This run uses the IHP SG13G2 PDK with a modified .lib file. The gates' delay, capacitance and power values were changed, so the results differ from those of the original IHP SG13G2. The other PDK files (.lef, .gds, wire RC) are unchanged.

**src/rtl/instr_fetch.sv**
```systemverilog
// instr_fetch: PC, branch redirect and a single registered output stage with valid/ready handshake.
module instr_fetch #(
    parameter int          profundidad = 1024,
    parameter logic [31:0] RESET_PC    = 32'h0000_0000
) (
    input  logic                               CLK,
    input  logic                               RESET,
    output logic [$clog2(profundidad-1)-1:0]   rom_addr,
    input  logic [31:0]                        rom_data,
    output logic [31:0]                        instr,
    output logic [31:0]                        pc_out,
    output logic                               instr_valid,
    input  logic                               instr_ready,
    input  logic                               branch_taken,
    input  logic [31:0]                        branch_target,
    input  logic                               halt,
    output logic [31:0]                        fetch_count
);
    localparam int AW = $clog2(profundidad - 1);
    logic [31:0] pc_q, pc_d, instr_q, instr_d, pc_out_q, pc_out_d, cnt_q, cnt_d;
    logic        valid_q, valid_d;
    logic [31:0] fa;
    logic        hs, slot_free, load;
    always_comb begin
        fa        = branch_taken ? {branch_target[31:2], 2'b00} : pc_q;
        rom_addr  = fa[AW+1:2];
        hs        = valid_q & instr_ready;
        slot_free = !valid_q | instr_ready;
        load      = !halt & (slot_free | branch_taken);
        cnt_d     = cnt_q + {31'd0, hs};
        instr_d   = load ? rom_data : instr_q;
        pc_out_d  = load ? fa : pc_out_q;
        // a redirect under halt only retargets pc and drops the pending word
        pc_d      = load ? fa + 32'd4 : (branch_taken ? fa : pc_q);
        valid_d   = load | (valid_q & !hs & !branch_taken);
    end
    always_ff @(posedge CLK) begin
        if (RESET) begin
            pc_q     <= RESET_PC;
            instr_q  <= '0;
            pc_out_q <= '0;
            valid_q  <= 1'b0;
            cnt_q    <= '0;
        end else begin
            pc_q     <= pc_d;
            instr_q  <= instr_d;
            pc_out_q <= pc_out_d;
            valid_q  <= valid_d;
            cnt_q    <= cnt_d;
        end
    end
    assign instr       = instr_q;
    assign pc_out      = pc_out_q;
    assign instr_valid = valid_q;
    assign fetch_count = cnt_q;
endmodule

```
**config.mk**
```make
export PLATFORM = ihp-sg13g2
export DESIGN_NAME = instr_fetch
export DESIGN_NICKNAME = d
export VERILOG_FILES = /design/src/rtl/instr_fetch.sv
export SDC_FILE = /design/constraint.sdc
export NUM_CORES = 1
export LEC_CHECK = 0
export BUFFER_PORTS_ARGS = -buffer_cell sg13g2_buf_2
export CORE_UTILIZATION = 30
export CTS_BUF_LIST = sg13g2_buf_16
export DETAILED_ROUTE_END_ITERATION = 16
export GPL_ROUTABILITY_DRIVEN = 1
export HOLD_SLACK_MARGIN = 0.02
export LIB_FILES = /design/modified/sg13g2_stdcell_typ_1p20V_25C.lib
export PLACE_DENSITY_LB_ADDON = 0.3
export SLEW_MARGIN = 40
export SYNTH_ARGS = -nofsm -noshare
export SYNTH_HDL_FRONTEND = slang
export SYNTH_SLANG_ARGS = --single-unit
```
**constraint.sdc**
```tcl
create_clock -name CLK -period 1.41 [get_ports CLK]
set_clock_uncertainty 0.05 [all_clocks]
set_input_delay 0.0705 -clock CLK [delete_from_list [all_inputs] [get_ports CLK]]
set_output_delay 0.0705 -clock CLK [all_outputs]
set_load 0.005 [all_outputs]
```
**ihp-sg13g2_excerpts/config.mk**
```make
# Excerpt of ihp-sg13g2/config.mk
# The design's config.mk overrides what is set with ?=.
export DONT_USE_CELLS += \
sg13g2_lgcp_1 \
sg13g2_sighold \
sg13g2_slgcp_1 \
sg13g2_dfrbp_2
export IO_PLACER_V ?= Metal2
export IO_PLACER_H ?= Metal3
export CORE_MARGIN ?= 17.5
export PLACE_DENSITY ?= 0.65
export MIN_ROUTING_LAYER    ?= Metal2
export MAX_ROUTING_LAYER    ?= Metal5
```
**ihp-sg13g2_excerpts/tech.lef**
```lef
# Excerpt of ihp-sg13g2/lef/sg13g2_tech.lef
LAYER Metal2
  TYPE ROUTING ;
  DIRECTION VERTICAL ;
  PITCH 0.48 ;
  WIDTH 0.20 ;
END Metal2
LAYER Metal3
  TYPE ROUTING ;
  DIRECTION HORIZONTAL ;
  PITCH 0.42 ;
  WIDTH 0.20 ;
END Metal3
LAYER Metal4
  TYPE ROUTING ;
  DIRECTION VERTICAL ;
  PITCH 0.48 ;
  WIDTH 0.20 ;
END Metal4
LAYER Metal5
  TYPE ROUTING ;
  DIRECTION HORIZONTAL ;
  PITCH 0.42 ;
  WIDTH 0.20 ;
END Metal5
# Excerpt of ihp-sg13g2/lef/sg13g2_stdcell.lef
SITE CoreSite
  CLASS CORE ;
  SIZE 0.48 BY 3.78 ;
END CoreSite
```
**ihp-sg13g2_excerpts/setRC.tcl**
```tcl
# Excerpt of ihp-sg13g2/setRC.tcl
# Resistance in kohm and capacitance in pF, per um of wire. Final timing uses extracted values instead.
set_layer_rc -layer Metal2 -resistance 2.53519E-03 -capacitance 1.69121E-04
set_layer_rc -layer Metal3 -resistance 1.54329E-03 -capacitance 1.82832E-04
set_layer_rc -layer Metal4 -resistance 6.31424E-04 -capacitance 1.66454E-04
set_layer_rc -layer Metal5 -resistance 6.84051E-04 -capacitance 8.57431E-05
set_wire_rc -signal -resistance 2.07259E-03 -capacitance 1.73072E-04
set_wire_rc -clock -resistance 2.48603E-03 -capacitance 1.44812E-04
```
**ihp-sg13g2_excerpts/modified/cells.lib**
```liberty
/* Modified .lib (not the original IHP SG13G2 values) */
/* Excerpt of the modified library that the flow read. Cells: for some kinds of gate, the type with
   the most instances after synthesis of run 1. Some cells of the worst setup path after layout of
   run 1 are included. Delay tables are given for some arcs of that path, cut to the rows and
   columns near its slews and loads. Of an arc's conditions, only those that set its delay on the
   path are kept. The other tables are samples, cut to their first index points. Everything else is
   left out. */
/* /design/modified/sg13g2_stdcell_typ_1p20V_25C.lib (modified) */
library (sg13g2_stdcell_typ_1p20V_25C) {
  delay_model : table_lookup;
  capacitive_load_unit (1,pf);
  leakage_power_unit : "1pW";
  time_unit : "1ns";
  voltage_unit : "1V";
  input_threshold_pct_fall : 50;
  input_threshold_pct_rise : 50;
  nom_voltage : 1.2;
  output_threshold_pct_fall : 50;
  output_threshold_pct_rise : 50;
  slew_lower_threshold_pct_fall : 20;
  slew_lower_threshold_pct_rise : 20;
  slew_upper_threshold_pct_fall : 80;
  slew_upper_threshold_pct_rise : 80;
  power_lut_template (POWER_7x7ds1) {
    variable_1 : input_transition_time;
    variable_2 : total_output_net_capacitance;
  }
  lu_table_template (TIMING_DELAY_7x7ds1) {
    variable_1 : input_net_transition;
    variable_2 : total_output_net_capacitance;
  }
  power_lut_template (passive_POWER_7x1ds1) {
    variable_1 : input_transition_time;
  }
  cell (sg13g2_a21oi_1) {
    area : 9.072;
    cell_leakage_power : 272.455;
    pin (Y) {
      direction : "output";
      function : "!((A1*A2)+B1)";
    }
    pin (A1) {
      direction : "input";
      capacitance : 0.00259197;
      rise_capacitance : 0.00256789;
      fall_capacitance : 0.00261605;
    }
    pin (A2) {
      direction : "input";
      capacitance : 0.00262256;
      rise_capacitance : 0.00266241;
      fall_capacitance : 0.00258272;
    }
    pin (B1) {
      direction : "input";
      capacitance : 0.00247533;
      rise_capacitance : 0.00253597;
      fall_capacitance : 0.0024147;
    }
  }
  cell (sg13g2_a221oi_1) {
    area : 14.5152;
    pin (Y) {
      direction : "output";
      function : "!((A1*A2)+(B1*B2)+C1)";
      timing () {
        related_pin : "B2";
        timing_sense : negative_unate;
        timing_type : combinational;
        when : "(A1 * !A2 * B1 * !C1)";
        cell_rise (TIMING_DELAY_7x7ds1) {
          index_1 ("0.0186, 0.0966");
          index_2 ("0.001, 0.0234");
          values ( \
            "0.0794286, 0.227106", \
            "0.100838, 0.249817" \
          );
        }
      }
    }
    pin (A1) {
      direction : "input";
      capacitance : 0.00255123;
      rise_capacitance : 0.00252947;
      fall_capacitance : 0.00257299;
    }
    pin (A2) {
      direction : "input";
      capacitance : 0.00258212;
      rise_capacitance : 0.00262365;
      fall_capacitance : 0.0025406;
    }
    pin (B1) {
      direction : "input";
      capacitance : 0.0025151;
      rise_capacitance : 0.00250794;
      fall_capacitance : 0.00252225;
    }
    pin (B2) {
      direction : "input";
      capacitance : 0.00259771;
      rise_capacitance : 0.00265331;
      fall_capacitance : 0.00254211;
    }
    pin (C1) {
      direction : "input";
      capacitance : 0.00245607;
      rise_capacitance : 0.0025227;
      fall_capacitance : 0.00238945;
    }
  }
  cell (sg13g2_and2_1) {
    area : 9.072;
    cell_leakage_power : 328.888;
    pin (X) {
      direction : "output";
      function : "(A*B)";
    }
    pin (A) {
      direction : "input";
      capacitance : 0.00266969;
      rise_capacitance : 0.00267159;
      fall_capacitance : 0.00266778;
    }
    pin (B) {
      direction : "input";
      capacitance : 0.00266293;
      rise_capacitance : 0.00271897;
      fall_capacitance : 0.00260688;
    }
  }
  cell (sg13g2_and4_1) {
    area : 14.5152;
    pin (X) {
      direction : "output";
      function : "(A*B*C*D)";
      timing () {
        related_pin : "C";
        timing_sense : positive_unate;
        timing_type : combinational;
        cell_rise (TIMING_DELAY_7x7ds1) {
          index_1 ("0.0186, 0.0966");
          index_2 ("0.001, 0.0234, 0.039");
          values ( \
            "0.0719088, 0.116013, 0.139926", \
            "0.0869121, 0.131169, 0.155252" \
          );
        }
      }
    }
    pin (A) {
      direction : "input";
      capacitance : 0.00248826;
      rise_capacitance : 0.00247422;
      fall_capacitance : 0.0025023;
    }
    pin (B) {
      direction : "input";
      capacitance : 0.00262058;
      rise_capacitance : 0.00265677;
      fall_capacitance : 0.00258438;
    }
    pin (C) {
      direction : "input";
      capacitance : 0.00261575;
      rise_capacitance : 0.00266172;
      fall_capacitance : 0.00256978;
    }
    pin (D) {
      direction : "input";
      capacitance : 0.00262411;
      rise_capacitance : 0.00267999;
      fall_capacitance : 0.00256822;
    }
  }
  cell (sg13g2_buf_1) {
    area : 7.2576;
    cell_leakage_power : 211.809;
    pin (X) {
      direction : "output";
      function : "A";
    }
    pin (A) {
      direction : "input";
      capacitance : 0.00271607;
      rise_capacitance : 0.00275128;
      fall_capacitance : 0.00268086;
    }
  }
  cell (sg13g2_buf_2) {
    area : 9.072;
    pin (X) {
      direction : "output";
      function : "A";
      timing () {
        related_pin : "A";
        timing_sense : positive_unate;
        timing_type : combinational;
        cell_rise (TIMING_DELAY_7x7ds1) {
          index_1 ("0.0186, 0.0966");
          index_2 ("0.001, 0.0468");
          values ( \
            "0.0487794, 0.109796", \
            "0.0813523, 0.143309" \
          );
        }
      }
    }
    pin (A) {
      direction : "input";
      capacitance : 0.00314311;
      rise_capacitance : 0.0031956;
      fall_capacitance : 0.00309062;
    }
  }
  cell (sg13g2_dfrbpq_1) {
    area : 48.9888;
    cell_leakage_power : 1087.4;
    pin (Q) {
      direction : "output";
      function : "IQ";
      timing () {
        related_pin : "CLK";
        timing_sense : non_unate;
        timing_type : rising_edge;
        cell_rise (TIMING_DELAY_7x7ds1) {
          index_1 ("0.0186, 0.0966");
          index_2 ("0.001, 0.0234, 0.039");
          values ( \
            "0.148496, 0.210478, 0.251628", \
            "0.184189, 0.246717, 0.287977" \
          );
        }
      }
    }
    pin (CLK) {
      direction : "input";
      capacitance : 0.0034621;
      rise_capacitance : 0.00371169;
      fall_capacitance : 0.00317091;
      internal_power () {
        rise_power (passive_POWER_7x1ds1) {
          index_1 ("0.0186, 0.0966");
          values ( \
            "0.0109363, 0.0105539" \
          );
        }
      }
    }
    pin (D) {
      direction : "input";
      capacitance : 0.00177452;
      rise_capacitance : 0.00176191;
      fall_capacitance : 0.00178715;
    }
    pin (RESET_B) {
      direction : "input";
      capacitance : 0.00635832;
      rise_capacitance : 0.00637074;
      fall_capacitance : 0.00634798;
    }
    ff (IQ,IQN) {
      clear : "RESET_B'";
      clocked_on : "CLK";
      next_state : "D";
    }
  }
  cell (sg13g2_inv_1) {
    area : 5.4432;
    cell_leakage_power : 130.417;
    pin (Y) {
      direction : "output";
      function : "!(A)";
      timing () {
        related_pin : "A";
        timing_sense : negative_unate;
        timing_type : combinational;
        cell_rise (TIMING_DELAY_7x7ds1) {
          index_1 ("0.0186, 0.0966, 0.174");
          index_2 ("0.001, 0.0234");
          values ( \
            "0.0131614, 0.054334", \
            "0.0254934, 0.0815226", \
            "0.031654, 0.103059" \
          );
        }
      }
    }
    pin (A) {
      direction : "input";
      capacitance : 0.00298215;
      rise_capacitance : 0.00303597;
      fall_capacitance : 0.00292834;
    }
  }
  cell (sg13g2_mux2_1) {
    area : 18.144;
    cell_leakage_power : 522.239;
    pin (X) {
      direction : "output";
      function : "(!S*A0)+(S*A1)";
      timing () {
        related_pin : "S";
        timing_sense : negative_unate;
        timing_type : combinational;
        when : "(A0 * !A1)";
        cell_fall (TIMING_DELAY_7x7ds1) {
          index_1 ("0.0186, 0.0966");
          index_2 ("0.001, 0.0234");
          values ( \
            "0.0817781, 0.120764", \
            "0.101475, 0.140418" \
          );
        }
      }
    }
    pin (A0) {
      direction : "input";
      capacitance : 0.00236347;
      rise_capacitance : 0.00239956;
      fall_capacitance : 0.00232737;
    }
    pin (A1) {
      direction : "input";
      capacitance : 0.00245192;
      rise_capacitance : 0.00248787;
      fall_capacitance : 0.00241597;
    }
    pin (S) {
      direction : "input";
      capacitance : 0.00429276;
      rise_capacitance : 0.0043321;
      fall_capacitance : 0.00425343;
    }
  }
  cell (sg13g2_nand2_1) {
    area : 7.2576;
    cell_leakage_power : 201.489;
    pin (Y) {
      direction : "output";
      function : "!(A*B)";
      timing () {
        related_pin : "A";
        timing_sense : negative_unate;
        timing_type : combinational;
        cell_rise (TIMING_DELAY_7x7ds1) {
          index_1 ("0.0186, 0.0966, 0.174");
          index_2 ("0.001, 0.0234, 0.039");
          values ( \
            "0.0154482, 0.059065, 0.0884653", \
            "0.0297198, 0.0880688, 0.118518", \
            "0.0368419, 0.111049, 0.145135" \
          );
        }
      }
      internal_power () {
        related_pin : "B";
        rise_power (POWER_7x7ds1) {
          index_1 ("0.0186, 0.0966");
          index_2 ("0.001, 0.0234");
          values ( \
            "0.00306904, 0.00330117", \
            "0.00282902, 0.00308699" \
          );
        }
      }
    }
    pin (A) {
      direction : "input";
      capacitance : 0.00317452;
      rise_capacitance : 0.0032204;
      fall_capacitance : 0.00312864;
    }
    pin (B) {
      direction : "input";
      capacitance : 0.00327593;
      rise_capacitance : 0.00340563;
      fall_capacitance : 0.00314622;
    }
  }
  cell (sg13g2_nor2_1) {
    area : 7.2576;
    cell_leakage_power : 160.042;
    pin (Y) {
      direction : "output";
      function : "!(A+B)";
      internal_power () {
        related_pin : "B";
        rise_power (POWER_7x7ds1) {
          index_1 ("0.0186, 0.0966, 0.174");
          index_2 ("0.001, 0.0234, 0.039");
          values ( \
            "0.00337084, 0.00400132, 0.0040051", \
            "0.00324495, 0.00361909, 0.00367269", \
            "0.00347749, 0.00358571, 0.00361444" \
          );
        }
      }
    }
    pin (A) {
      direction : "input";
      capacitance : 0.00343597;
      rise_capacitance : 0.00340376;
      fall_capacitance : 0.00346817;
    }
    pin (B) {
      direction : "input";
      capacitance : 0.00329854;
      rise_capacitance : 0.00338183;
      fall_capacitance : 0.00321523;
    }
  }
  cell (sg13g2_nor2b_1) {
    area : 9.072;
    pin (Y) {
      direction : "output";
      function : "!(A+!B_N)";
      timing () {
        related_pin : "A";
        timing_sense : negative_unate;
        timing_type : combinational;
        cell_fall (TIMING_DELAY_7x7ds1) {
          index_1 ("0.0186, 0.0966");
          index_2 ("0.001, 0.0234");
          values ( \
            "0.0126816, 0.0427532", \
            "0.0249859, 0.069477" \
          );
        }
      }
    }
    pin (A) {
      direction : "input";
      capacitance : 0.00330353;
      rise_capacitance : 0.00338704;
      fall_capacitance : 0.00322003;
    }
    pin (B_N) {
      direction : "input";
      capacitance : 0.0025605;
      rise_capacitance : 0.00259463;
      fall_capacitance : 0.00252639;
    }
  }
  cell (sg13g2_o21ai_1) {
    area : 9.072;
    cell_leakage_power : 243.149;
    pin (Y) {
      direction : "output";
      function : "!((A1+A2)*B1)";
      timing () {
        related_pin : "B1";
        timing_sense : negative_unate;
        timing_type : combinational;
        when : "(!A1 * A2)";
        cell_rise (TIMING_DELAY_7x7ds1) {
          index_1 ("0.0186, 0.0966, 0.174");
          index_2 ("0.001, 0.0234, 0.039");
          values ( \
            "0.0238523, 0.0945153, 0.142097", \
            "0.0454927, 0.134003, 0.18262", \
            "0.0568862, 0.16694, 0.219538" \
          );
        }
      }
    }
    pin (A1) {
      direction : "input";
      capacitance : 0.00377614;
      rise_capacitance : 0.00387988;
      fall_capacitance : 0.00367239;
    }
    pin (A2) {
      direction : "input";
      capacitance : 0.00374147;
      rise_capacitance : 0.00395084;
      fall_capacitance : 0.0035321;
    }
    pin (B1) {
      direction : "input";
      capacitance : 0.00359479;
      rise_capacitance : 0.00369557;
      fall_capacitance : 0.003494;
    }
  }
  cell (sg13g2_or2_1) {
    area : 9.072;
    cell_leakage_power : 196.47;
    pin (X) {
      direction : "output";
      function : "(A+B)";
      timing () {
        related_pin : "A";
        timing_sense : positive_unate;
        timing_type : combinational;
        cell_rise (TIMING_DELAY_7x7ds1) {
          index_1 ("0.0186, 0.0966, 0.174");
          index_2 ("0.001, 0.0234");
          values ( \
            "0.03382, 0.0734046", \
            "0.0561182, 0.0960168", \
            "0.0704982, 0.110918" \
          );
        }
      }
    }
    pin (A) {
      direction : "input";
      capacitance : 0.00204906;
      rise_capacitance : 0.00204122;
      fall_capacitance : 0.0020569;
    }
    pin (B) {
      direction : "input";
      capacitance : 0.00190661;
      rise_capacitance : 0.00194964;
      fall_capacitance : 0.00186357;
    }
  }
  cell (sg13g2_tiehi) {
    area : 7.2576;
    cell_leakage_power : 86.5185;
    pin (L_HI) {
      direction : "output";
      function : "1";
    }
  }
  cell (sg13g2_xor2_1) {
    area : 14.5152;
    cell_leakage_power : 354.849;
    pin (X) {
      direction : "output";
      function : "(A^B)";
      timing () {
        related_pin : "A";
        timing_sense : non_unate;
        timing_type : combinational;
        cell_rise (TIMING_DELAY_7x7ds1) {
          index_1 ("0.0186, 0.0966, 0.174");
          index_2 ("0.001, 0.0234, 0.039");
          values ( \
            "0.0405211, 0.13156, 0.193913", \
            "0.0602643, 0.154399, 0.216955", \
            "0.0723465, 0.173625, 0.236704" \
          );
        }
      }
    }
    pin (A) {
      direction : "input";
      capacitance : 0.00494093;
      rise_capacitance : 0.00499974;
      fall_capacitance : 0.00488212;
    }
    pin (B) {
      direction : "input";
      capacitance : 0.00441662;
      rise_capacitance : 0.00448642;
      fall_capacitance : 0.00434683;
    }
  }
}
```
# results with the modified .lib
### Cells and area after synthesis of run 1, for the excerpt's cell types

Instances and area
* dfrbpq_1: number 129, area of all instances 6319.6 µm²
* nor2_1: number 117, area of all instances 849.1 µm²
* nand2_1: number 109, area of all instances 791.1 µm²
* buf_1: number 52, area of all instances 377.4 µm²
* a21oi_1: number 46, area of all instances 417.3 µm²
* mux2_1: number 24, area of all instances 435.5 µm²
* xor2_1: number 23, area of all instances 333.8 µm²
* o21ai_1: number 19, area of all instances 172.4 µm²
* and2_1: number 14, area of all instances 127.0 µm²
* inv_1: number 10, area of all instances 54.4 µm²
* and4_1: number 9, area of all instances 130.6 µm²
* nor2b_1: number 6, area of all instances 54.4 µm²
* buf_2: number 5, area of all instances 45.4 µm²
* a221oi_1: number 2, area of all instances 29.0 µm²
* or2_1: number 2, area of all instances 18.1 µm²
* tiehi: number 1, area of all instances 7.3 µm²
* other types (16): number 151, area of all instances 1698.2 µm²
* total: number 719, area of all instances 11860.6 µm²

### Slew, load and delay along the final worst setup path of run 1

Extracted parasitics: loads include the wires, and delays are computed at the effective capacitance, not at the whole load.

* kind: in2reg
* arrival at the input port: 0.0705 ns

Arc by arc
* dlygate4sd3_1: timing arc A->X, edges rise->rise, input wire delay 0.0000 ns, input transition 0.0001 ns, fanout 1, load 0.0055 pF, cell delay 0.3055 ns, arrival at the output 0.3761 ns
* buf_2: timing arc A->X, edges rise->rise, input wire delay 0.0000 ns, input transition 0.0377 ns, fanout 4, load 0.0265 pF, cell delay 0.0906 ns, arrival at the output 0.4667 ns
* nor2b_1: timing arc A->Y, edges rise->fall, input wire delay 0.0006 ns, input transition 0.0555 ns, fanout 3, load 0.0148 pF, cell delay 0.0410 ns, arrival at the output 0.5083 ns
* a221oi_1: timing arc B2->Y, edges fall->rise, input wire delay 0.0002 ns, input transition 0.0339 ns, fanout 2, load 0.0141 pF, cell delay 0.1702 ns, arrival at the output 0.6787 ns
* buf_4: timing arc A->X, edges rise->rise, input wire delay 0.0003 ns, input transition 0.1736 ns, fanout 3, load 0.0110 pF, cell delay 0.1309 ns, arrival at the output 0.8099 ns
* and4_1: timing arc B->X, edges rise->rise, input wire delay 0.0001 ns, input transition 0.0311 ns, fanout 1, load 0.0045 pF, cell delay 0.0770 ns, arrival at the output 0.8870 ns
* and4_1: timing arc C->X, edges rise->rise, input wire delay 0.0000 ns, input transition 0.0244 ns, fanout 1, load 0.0049 pF, cell delay 0.0807 ns, arrival at the output 0.9677 ns
* mux2_1: timing arc S->X, edges rise->fall, input wire delay 0.0000 ns, input transition 0.0246 ns, fanout 1, load 0.0040 pF, cell delay 0.0885 ns, arrival at the output 1.0563 ns
* dlygate4sd3_1: timing arc A->X, edges fall->fall, input wire delay 0.0000 ns, input transition 0.0221 ns, fanout 1, load 0.0043 pF, cell delay 0.3240 ns, arrival at the output 1.3803 ns
* o21ai_1: timing arc B1->Y, edges fall->rise, input wire delay 0.0000 ns, input transition 0.0352 ns, fanout 1, load 0.0021 pF, cell delay 0.0321 ns, arrival at the output 1.4124 ns

* arrival: 1.4124 ns
* data required time: 1.4976 ns
* slack: 0.0852 ns

# results with the modified .lib
==> run metrics, run 1 <==
status finished, violations left; failing checks fanout limit; Buf/Inv on CP 4; max-fanout violation count 1; die width 234 um; number of buffers created by CTS 49; WL/cell 24.3 um; max-cap violations 0; Synth Instances 719; Starting Density 30.4%; clock tree sinks 129; overall die height 234 um; H-tree depth 5; Placer Congestion 0.505; GRT Resource Usage Total 6.79%; area delta synth->final 48.9%; Netlist cell types 32; Worst setup EP type flop; Die ar. 54700 sq um; prevailing post-synth register cell dfrbpq_1; vias in the first global route 6210; fin util 45.3%; hpwl dp 20.9 mm; antenna violations before repair 0; Slew headroom 87.5%; Crit-path slowest cell dlygate4sd3_1; clock slew at reported path FFs 0.02 ns; Site Rows 52; core area 39000 sq um; Min-Delay Path Class input port to flop; drt first-iter violations 217; global-route wire length before repair 42.6 mm; setup tns final 0 ns; well tap count 0; global route overflow 0; Peak VDD IR 8.48 mV; Yosys warning count 1; DRT Wirelength 27.7 mm; sequential cell area fraction in the yosys report 53.3%; critical-path cell list dlygate4sd3_1, buf_2, nor2b_1, a221oi_1, buf_4, and4_1, and4_1, mux2_1, dlygate4sd3_1, o21ai_1; max-slew violations 0; I/O pin count 176; Max Clock Freq 755 MHz; Port Buffer Count 173; Power Density 731 nW/um^2; CTS tree done; Vias 5825; Worst-Skew Late Latency 0.26 ns; drt drc 0; Worst Tran Pin Value 0.314 ns; CTS max path bufs 3; slowest cell delay on critical path 0.32 ns; critical-path maximum fanout 4; fin crit share 94.0%; antenna cell count 0; Detailed Routing Iterations Pass 1 4; Final Hold Fails 0; Synth Area per Inst 16.5 sq um; Leak 2320 nW; post-layout min period 1.32 ns; NumNets Final 1211; FF+latch count, synth 129; CP Class input port to flop; Setup-failing EPs final 0; pin count of the biggest net entering global routing 17; vias per inst 5.11; Routed Antenna Nets 0; CP startpoint kind input port; share of layout cells above drive strength 1 21.4%; Data required, critical path 1.50 ns; CP arrival 1.41 ns; CTS Root Cell buf_16; RSZ-0062 raised after global routing false; Synth Cell Area 11900 sq um; delay-heaviest family, CP buffers and inverters
power by group:
group / internal, mW / switching, mW
Clock: 4.98 / 1.94
Combinational: 0.415 / 0.404
Sequential: 5.11 / 0.0536
Total: 10.5 / 2.40
worst reg2reg max path, stage delays in order (launching register included):
cell,delay (ns)
dfrbpq_2,0.17
nor2b_1,0.05
a221oi_1,0.17
buf_4,0.13
and4_1,0.08
and4_1,0.08
mux2_1,0.09
dlygate4sd3_1,0.32
o21ai_1,0.03
timing repair:
item | in CTS | in global routing
hold buffers | 64 | 0
endpoints found under the setup margin | 0 | 2
gates resized for setup | 0 | 3
endpoints found under the hold margin | 85 | 0
setup buffers | 0 | 4
final timing paths:
check / from / to / slack, ns / depth (start not counted)
hold reg to reg: pc_q[1] / pc_q[1] / 0.18 / 2
setup / recovery: instr_ready / pc_q[22] / 0.09 / 10
setup reg to reg: instr_valid / pc_q[22] / 0.11 / 8
hold / removal: branch_taken / pc_q[2] / 0.04 / 5
final cells by class:
cell class / count / area, sq um
fillers: 2325 / 21300
multi-input cells: 515 / 4900
clock inverters: 1 / 5.44
inverters: 11 / 61.7
flip-flops and latches: 129 / 6320
tie cells: 129 / 936
repair buffers: 307 / 3220
clock buffers: 49 / 2220
state kept, by name, indices dropped and copies added (netlist names):
register,flops
fetch_count,32
instr,32
pc_out,32
pc_q,32
instr_valid,1
layout by cell type (no fill, tap or decap), drive strengths merged, types with 6 or more instances in the layout:
cell type and count:
a21oi 46, xor2 23, mux2 24, nand2b 13, tiehi 129, dlygate4sd3 64, inv 12, and4 9
nand2 109, and2 14, nor3 46, nand4 12, buf 292, nor2b 6, nand3 26, dfrbpq 129
and3 11, nor2 117, o21ai 19, nor4 7, xnor2 19
cell usage after synthesis, types with 4 or more instances:
master	instances	share of area, %
buf_2	5	0.38
o21ai_1	19	1.5
inv_1	10	0.46
nand2b_1	11	0.84
dfrbpq_1	129	53
xnor2_1	19	2.3
xor2_1	23	2.8
buf_4	4	0.49
nor2b_1	6	0.46
buf_1	52	3.2
and3_1	11	1.2
nor2_1	117	7.2
nand3_1	26	2.0
a21oi_1	46	3.5
and2_1	14	1.1
nand4_1	12	1.1
nor3_1	44	3.4
and4_1	9	1.1
nand2_1	109	6.7
nor4_1	7	0.64
mux2_1	24	3.7
metal layers:
metal   wire length (um)  track usage [%]
Metal5                 0                0
Metal3             12600             11.2
Metal2             14800             16.4
Metal4               220                0
per-stage QoR:
| stage | setup WS, ns | cell area (sq um) | std cells | power (mW) | hold WS [ns] |
|---|---|---|---|---|---|
| after floorplan | 0.367 | 12800 | 847 | 5.59 | 0.0839 |
| after global placement | 0.194 | 14400 | 1023 | 5.89 | 0.157 |
| after detailed placement | 0.188 | 14400 | 1023 | 5.89 | 0.159 |
| after CTS | 0.0159 | 17600 | 1137 | 13.0 | 0.0280 |
| after global routing | 0.0274 | 17700 | 1141 | 13.3 | 0.0288 |
| final | 0.0852 | 17700 | 1141 | 12.9 | 0.0434 |
cell families after synthesis:
kind of cell | after synthesis | synth area share [%]
mux | 24 | 3.67
simple gates | 376 | 26.7
other cells | 1 | 0.0612
flops | 129 | 53.3
compound gates | 73 | 5.81
buf+inv | 74 | 5.34
xor+xnor | 42 | 5.14
No activity file was read; power rests on OpenSTA's default activity.
==> run 2: changes to the inputs <==
- ABC_AREA: default -> 1
# results with the modified .lib
==> run 2 against run 1 <==
Net effect: the flow still finishes with violations (fanout limit); first-iteration DRC count shrank 13%; clock-buffer cell count unchanged; hold slack worse by 0.0049 ns; largest power group unchanged; sequential power about the same; area after synthesis down 6.9%.
==> run metrics, run 2 <==
vias in the first global route 5795; share of layout cells above drive strength 1 23.3%; Peak VDD IR 19.5 mV; switching fraction of total power 18.4%; Synth Cell Area 11000 sq um; Non-Filler Instances 1159; post-layout min period 1.38 ns; clock slew at reported path FFs 0.02 ns; Site Rows 50; # fillers 2156; failing checks fanout limit; Vias 5523; FF+latch count, synth 129; Cells on Worst Hold Path 5; Worst path most repeated cell buf_1; area delta synth->final 55.2%; antenna violations before repair 0; Detailed Routing Iterations Pass 1 4; CTS Root Cell buf_16; reg2reg setup slack 0.05 ns; fin area 17100 sq um; Setup-failing EPs final 0; antenna cell count 0; Power Density 752 nW/um^2; max-fanout violation count 1; well tap count 0; vias per inst 4.77; CP startpoint kind input port; die width 227 um; Max Clock Freq 723 MHz; Port Buffer Count 173; WL/cell 22.4 um; RR Endpoint fetch_count[15]; H-tree depth 5; pin count of the biggest net entering global routing 17; Synth Area per Inst 15.8 sq um; Hold Crit Endpoint pc_q[14]; CP Class input port to flop; Worst setup EP type flop; Yosys warning count 1; fin crit share 98.1%; Min-Delay Path Class input port to flop; Worst Tran Pin Value 0.226 ns; Power Internal 10.5 mW; CTS tree done; drt first-iter violations 188; max-cap violations 0; Buf/Inv on CP 9; I/O pin count 176; overall die height 227 um; critical-path maximum fanout 3; delay-heaviest family, CP buffers and inverters; DRT Wirelength 25.9 mm; hpwl dp 19.6 mm; most numerous cell in the Yosys netlist nor2_1; Die ar. 51500 sq um; Synth area leader dfrbpq_1; Worst-Skew Late Latency 0.26 ns; Crit-path slowest cell dlygate4sd3_1; Final Hold Fails 0; number of buffers created by CTS 49; worst hold start branch_target[14]; RSZ-0062 raised after global routing true; max-slew violations 0; GRT Resource Usage Total 6.72%; Placer Congestion 0.505; R2R cell count 17; slowest cell delay on critical path 0.30 ns; Netlist cell types 29; Synth top area share 57.2%; Cells after DPL 1043; Starting Density 30.5%; global-route wire length before repair 39.4 mm; clock tree sinks 129; Post-synth top cells nor2_1 (168), dfrbpq_1 (129), nor3_1 (96); most frequent cells in the layout buf_2 (185), nor2_1 (159), tiehi (129); Clock power frac 53.7%; Leak 2080 nW; CTS max path bufs 3; Slew headroom 91.0%; combinational share of power 6.2%; prevailing post-synth register cell dfrbpq_1; drt drc 0; sequential power share 40.2%; Routed Antenna Nets 0; FF-to-FF Start fetch_count[0]; P_sw 2.38 mW; main area contributors after synthesis dfrbpq_1 (57%), nor2_1 (11%), nor3_1 (7.9%); critical-path cell list dlygate4sd3_1, buf_2, nand2_2, nor3_2, nand3_1, nor3_2, nand3_1, nor3_2, nand3_1, buf_1, buf_1, buf_1, buf_1, buf_1, buf_1, buf_2, nor2_2, nor2_1, nor3_1; NumNets Final 1227; CP arrival 1.47 ns; Area after DPL 13900 sq um; most common cell after layout, fill and taps aside buf_2; Synth Instances 699; Data required, critical path 1.50 ns; core area 36200 sq um; status finished, violations left; sequential cell area fraction in the yosys report 57.2%; global route overflow 0
-- run 2: kinds of logic (layout without fill, tap and decap cells) --
logic type | after synthesis | after routing | share of synthesized area (%)
AND/OR/NAND/NOR | 356 | 356 | 27.1
flip-flops | 129 | 129 | 57.2
buffers and inverters | 124 | 456 | 7.20
AO/OA/AOI/OAI | 71 | 71 | 5.87
XOR/XNOR | 14 | 14 | 1.84
multiplexers | 4 | 4 | 0.657
other | 1 | 129 | 0.0657
-- run 2: stage by stage --
| stage | power, mW | hold slack [ns] | util (%) | setup slack, ns | TNS (ns) |
|---|---|---|---|---|---|
| global placement | 5.90 | 0.152 | 38.4 | 0.0119 | 0 |
| CTS | 13.0 | 0.0202 | 46.9 | 0.0265 | 0 |
| floorplan | 5.58 | 0.0991 | - | -0.0228 | -0.0340 |
| detailed placement | 5.90 | 0.154 | 38.4 | 0.000601 | 0 |
| finish | 12.9 | 0.0386 | 47.3 | 0.0269 | 0 |
| global route | 13.3 | 0.0231 | 47.3 | -0.110 | -0.617 |
-- run 2: worst max-delay path by stage --
| stage | from | endpoint | cells past startpoint |
|---|---|---|---|
| finish | instr_ready | fetch_count[15] | 19 |
| global route | fetch_count[0] | fetch_count[31] | 15 |
| CTS | fetch_count[0] | fetch_count[31] | 15 |
| detailed placement | branch_taken | pc_q[28] | 12 |
| global placement | branch_taken | pc_q[28] | 12 |
| floorplan | fetch_count[0] | fetch_count[31] | 16 |
-- run 2: routing by layer --
layer / wire length (um) / vias to the layer above / part of all wire [%] / GRT usage (%)
Metal3: 11500 / 26 / 44 / 10.9
Metal5: 0 / - / 0 / 0
Metal4: 171 / 0 / 0.66 / 0
Metal2: 14200 / 2367 / 55 / 16.5
Metal1: - / 3130 / - / -
-- run 2: area by class of cell --
| class | instances | area, sq um | area share (%) |
|---|---|---|---|
| sequential | 129 | 6320 | 36.9 |
| multi-input combinational | 445 | 3980 | 23.2 |
| timing repair buffer | 325 | 3210 | 18.7 |
| clock buffer | 49 | 2220 | 13.0 |
| tie | 129 | 936 | 5.46 |
| inverter | 79 | 446 | 2.61 |
| clock inverter | 3 | 16.3 | 0.0953 |
-- run 2: power by group through the flow --
| stage | Combinational [mW] | Sequential, mW | Clock, mW |
|---|---|---|---|
| floorplan | 0.387 | 5.20 | 0 |
| global placement | 0.699 | 5.20 | 0 |
| detailed placement | 0.701 | 5.20 | 0 |
| CTS | 0.798 | 5.18 | 7.00 |
| global route | 0.887 | 5.19 | 7.19 |
| finish | 0.797 | 5.18 | 6.91 |
-- run 2: what timing repair did --
item / 4_1_cts / 5_1_grt
endpoints found under the setup margin: 0 / 18
gates resized for setup: 0 / 19
endpoints found under the hold margin: 56 / 0
hold buffers: 53 / 0
setup buffers: 0 / 12
-- run 2: worst register-to-register path: stages (launching register included) --
cell and delay [ns]:
dfrbpq_2 0.21, inv_8 0.02, nor3_2 0.06, nand3_1 0.09, nor3_2 0.06, nand3_1 0.08
nor3_2 0.06, nand3_1 0.09, buf_1 0.08, buf_1 0.06, buf_1 0.06, buf_1 0.06
buf_1 0.05, buf_1 0.05, buf_2 0.07, nor2_2 0.04, nor2_1 0.02, nor3_1 0.04
==> run 3: changes to the inputs <==
--- a/config.mk
+++ b/config.mk
@@ -15,4 +15,5 @@
 export LIB_FILES = /design/modified/sg13g2_stdcell_typ_1p20V_25C.lib
 export PLACE_DENSITY_LB_ADDON = 0.3
+export RECOVER_POWER = 100
 export SLEW_MARGIN = 40
 export SYNTH_ARGS = -nofsm -noshare
==> constraint.sdc (replaced) <==
create_clock -name CLK -period 1.41 [get_ports CLK]
set_clock_uncertainty 0.05 [all_clocks]
set_input_delay 0.2115 -clock CLK [delete_from_list [all_inputs] [get_ports CLK]]
set_output_delay 0.2115 -clock CLK [all_outputs]
set_load 0.005 [all_outputs]
# results with the modified .lib
==> run 3 against run 2 <==
Net effect: the run still ends with fanout limit unresolved; first-iteration DRC count decreased by 8.5%; global-route usage increased by 0.20 points; clock power about the same; die area unchanged; combinational power fell by 4.5%; hold slack better by 0.0042 ns; utilization down 0.73 points; highest routed layer is now Metal5; critical path depth fell by 1; register-to-register slack got worse by 0.02 ns; routed wire length up 1.9%; total power is 0.31% lower; non-clock buffer count grew 17.
==> run metrics, run 3 (synthesized netlist as in run 2, its figures left out) <==
antenna cell count 0; Data required, critical path 1.50 ns; die width 227 um; status finished, violations left; max-fanout violation count 1; Cells after DPL 1089; clock slew at reported path FFs 0.02 ns; Die ar. 51500 sq um; share of layout cells above drive strength 1 14.6%; Detailed Routing Iterations Pass 1 4; Slew headroom 90.9%; vias per inst 4.83; I/O pin count 176; Worst-Skew Late Latency 0.26 ns; clock tree sinks 129; vias in the first global route 6020; Worst setup EP type flop; Tot Pwr 12.8 mW; Site Rows 50; R2R cell count 18; drt first-iter violations 172; drt drc 0; CTS Root Cell buf_16; global route overflow 0; GRT Resource Usage Total 6.92%; Peak VDD IR 12.1 mV; multi-input gate area in the final layout 4000 sq um; switching fraction of total power 18.6%; worst hold start rom_data[3]; Port Buffer Count 173; FF-to-FF Start instr_valid; critical-path maximum fanout 4; antenna violations before repair 0; area delta synth->final 52.8%; reg2reg setup slack 0.03 ns; most frequent cells in the layout buf_1 (224), nor2_1 (164), tiehi (129); Worst Tran Pin Value 0.228 ns; Min-Delay Path Class input port to flop; core area 36200 sq um; DRT Wirelength 26.4 mm; RSZ-0062 raised after global routing true; fin util 46.6%; CP arrival 1.47 ns; CP startpoint kind flop; number of buffers created by CTS 49; max-slew violations 0; Non-Filler Instances 1175; final hold slack 0.0428 ns; Sequential Area 6320 sq um; CTS tree done; setup tns final 0 ns; Power Internal 10.5 mW; P_sw 2.38 mW; NumNets Final 1244; # fillers 2205; Vias 5670; sequential power share 40.3%; max-cap violations 0; global-route wire length before repair 40.6 mm; WL/cell 22.5 um; CP Class flop to flop; fin crit share 97.6%; Max Clock Freq 726 MHz; Power Density 762 nW/um^2; Cells on Worst Hold Path 3; Final Hold Fails 0; pin count of the biggest net entering global routing 17; CTS max path bufs 3; worst slack, placed -0.124 ns; Routed Antenna Nets 0; Hold Crit Endpoint instr[3]; Placer Congestion 0.522; Clock power frac 53.8%; Setup-failing EPs final 0; final setup margin 0.0335 ns; overall die height 227 um; Leak 2070 nW; most common cell after layout, fill and taps aside buf_1; well tap count 0; H-tree depth 5; post-layout min period 1.38 ns; RR Endpoint pc_q[31]; failing checks fanout limit; fin area 16900 sq um; Area after DPL 14200 sq um; Starting Density 30.5%; hpwl dp 20.5 mm; combinational share of power 5.9%
run 3: changes by cell type in the layout (fill, tap and decap cells not counted), sizes merged:
| cell | change |
|---|---|
| dlygate4sd3 | -25 |
| inv | -1 |
| buf | +42 |
run 3: layout make-up:
type | instances | share of cell area, %
Sequential cell | 129 | 37.5
Multi-Input combinational cell | 445 | 23.7
Timing Repair Buffer | 342 | 17.4
Clock buffer | 49 | 13.2
Tie cell | 129 | 5.55
Inverter | 79 | 2.64
Clock inverter | 2 | 0.0645
run 3: worst max-delay path: stages, from the launching register on:
cell	delay, ns
dfrbpq_2	0.17
inv_1	0.02
nor3_1	0.03
nor2_2	0.05
nand2_2	0.04
nor3_2	0.07
nand2_2	0.06
nor3_2	0.06
and2_1	0.05
and2_1	0.05
and2_2	0.06
nand3_1	0.09
nor2_2	0.06
nand2_2	0.04
nor4_2	0.15
nand2_2	0.09
nor2_1	0.05
xnor2_1	0.06
nor2_1	0.02
run 3: worst max path at each step:
stage,startpoint,end,slack [ns],cells after the start
2_1_floorplan,instr_ready,fetch_count[31],-0.04,16
3_3_place_gp,branch_taken,pc_q[28],-0.12,18
3_5_place_dp,branch_taken,pc_q[30],-0.12,18
4_1_cts,instr_valid,pc_q[30],0.008,18
5_1_grt,fetch_count[0],fetch_count[31],-0.10,15
6_report,instr_valid,pc_q[31],0.03,18
run 3: layer usage:
metal | track usage [%] | vias to the layer above | wire [um]
Metal5 | 0 | - | 1
Metal4 | 0.00850 | 2 | 171
Metal3 | 11.9 | 42 | 12200
Metal2 | 16.2 | 2462 | 14000
Metal1 | - | 3164 | -
run 3: power groups by stage:
stage          clock, mW  sequential (mW)  combinational (mW)
4_1_cts             7.01             5.18               0.791
5_1_grt             7.18             5.19               0.858
3_3_place_gp           0             5.20               0.733
3_5_place_dp           0             5.20               0.738
6_report            6.91             5.17               0.761
2_1_floorplan          0             5.19               0.389
run 3: repair_timing:
item	4_1_cts	5_1_grt
hold buffers	28	0
endpoints found under the hold margin	28	0
setup buffers	0	8
resized for setup	0	17
pin swaps	1	13
endpoints found under the setup margin	2	16
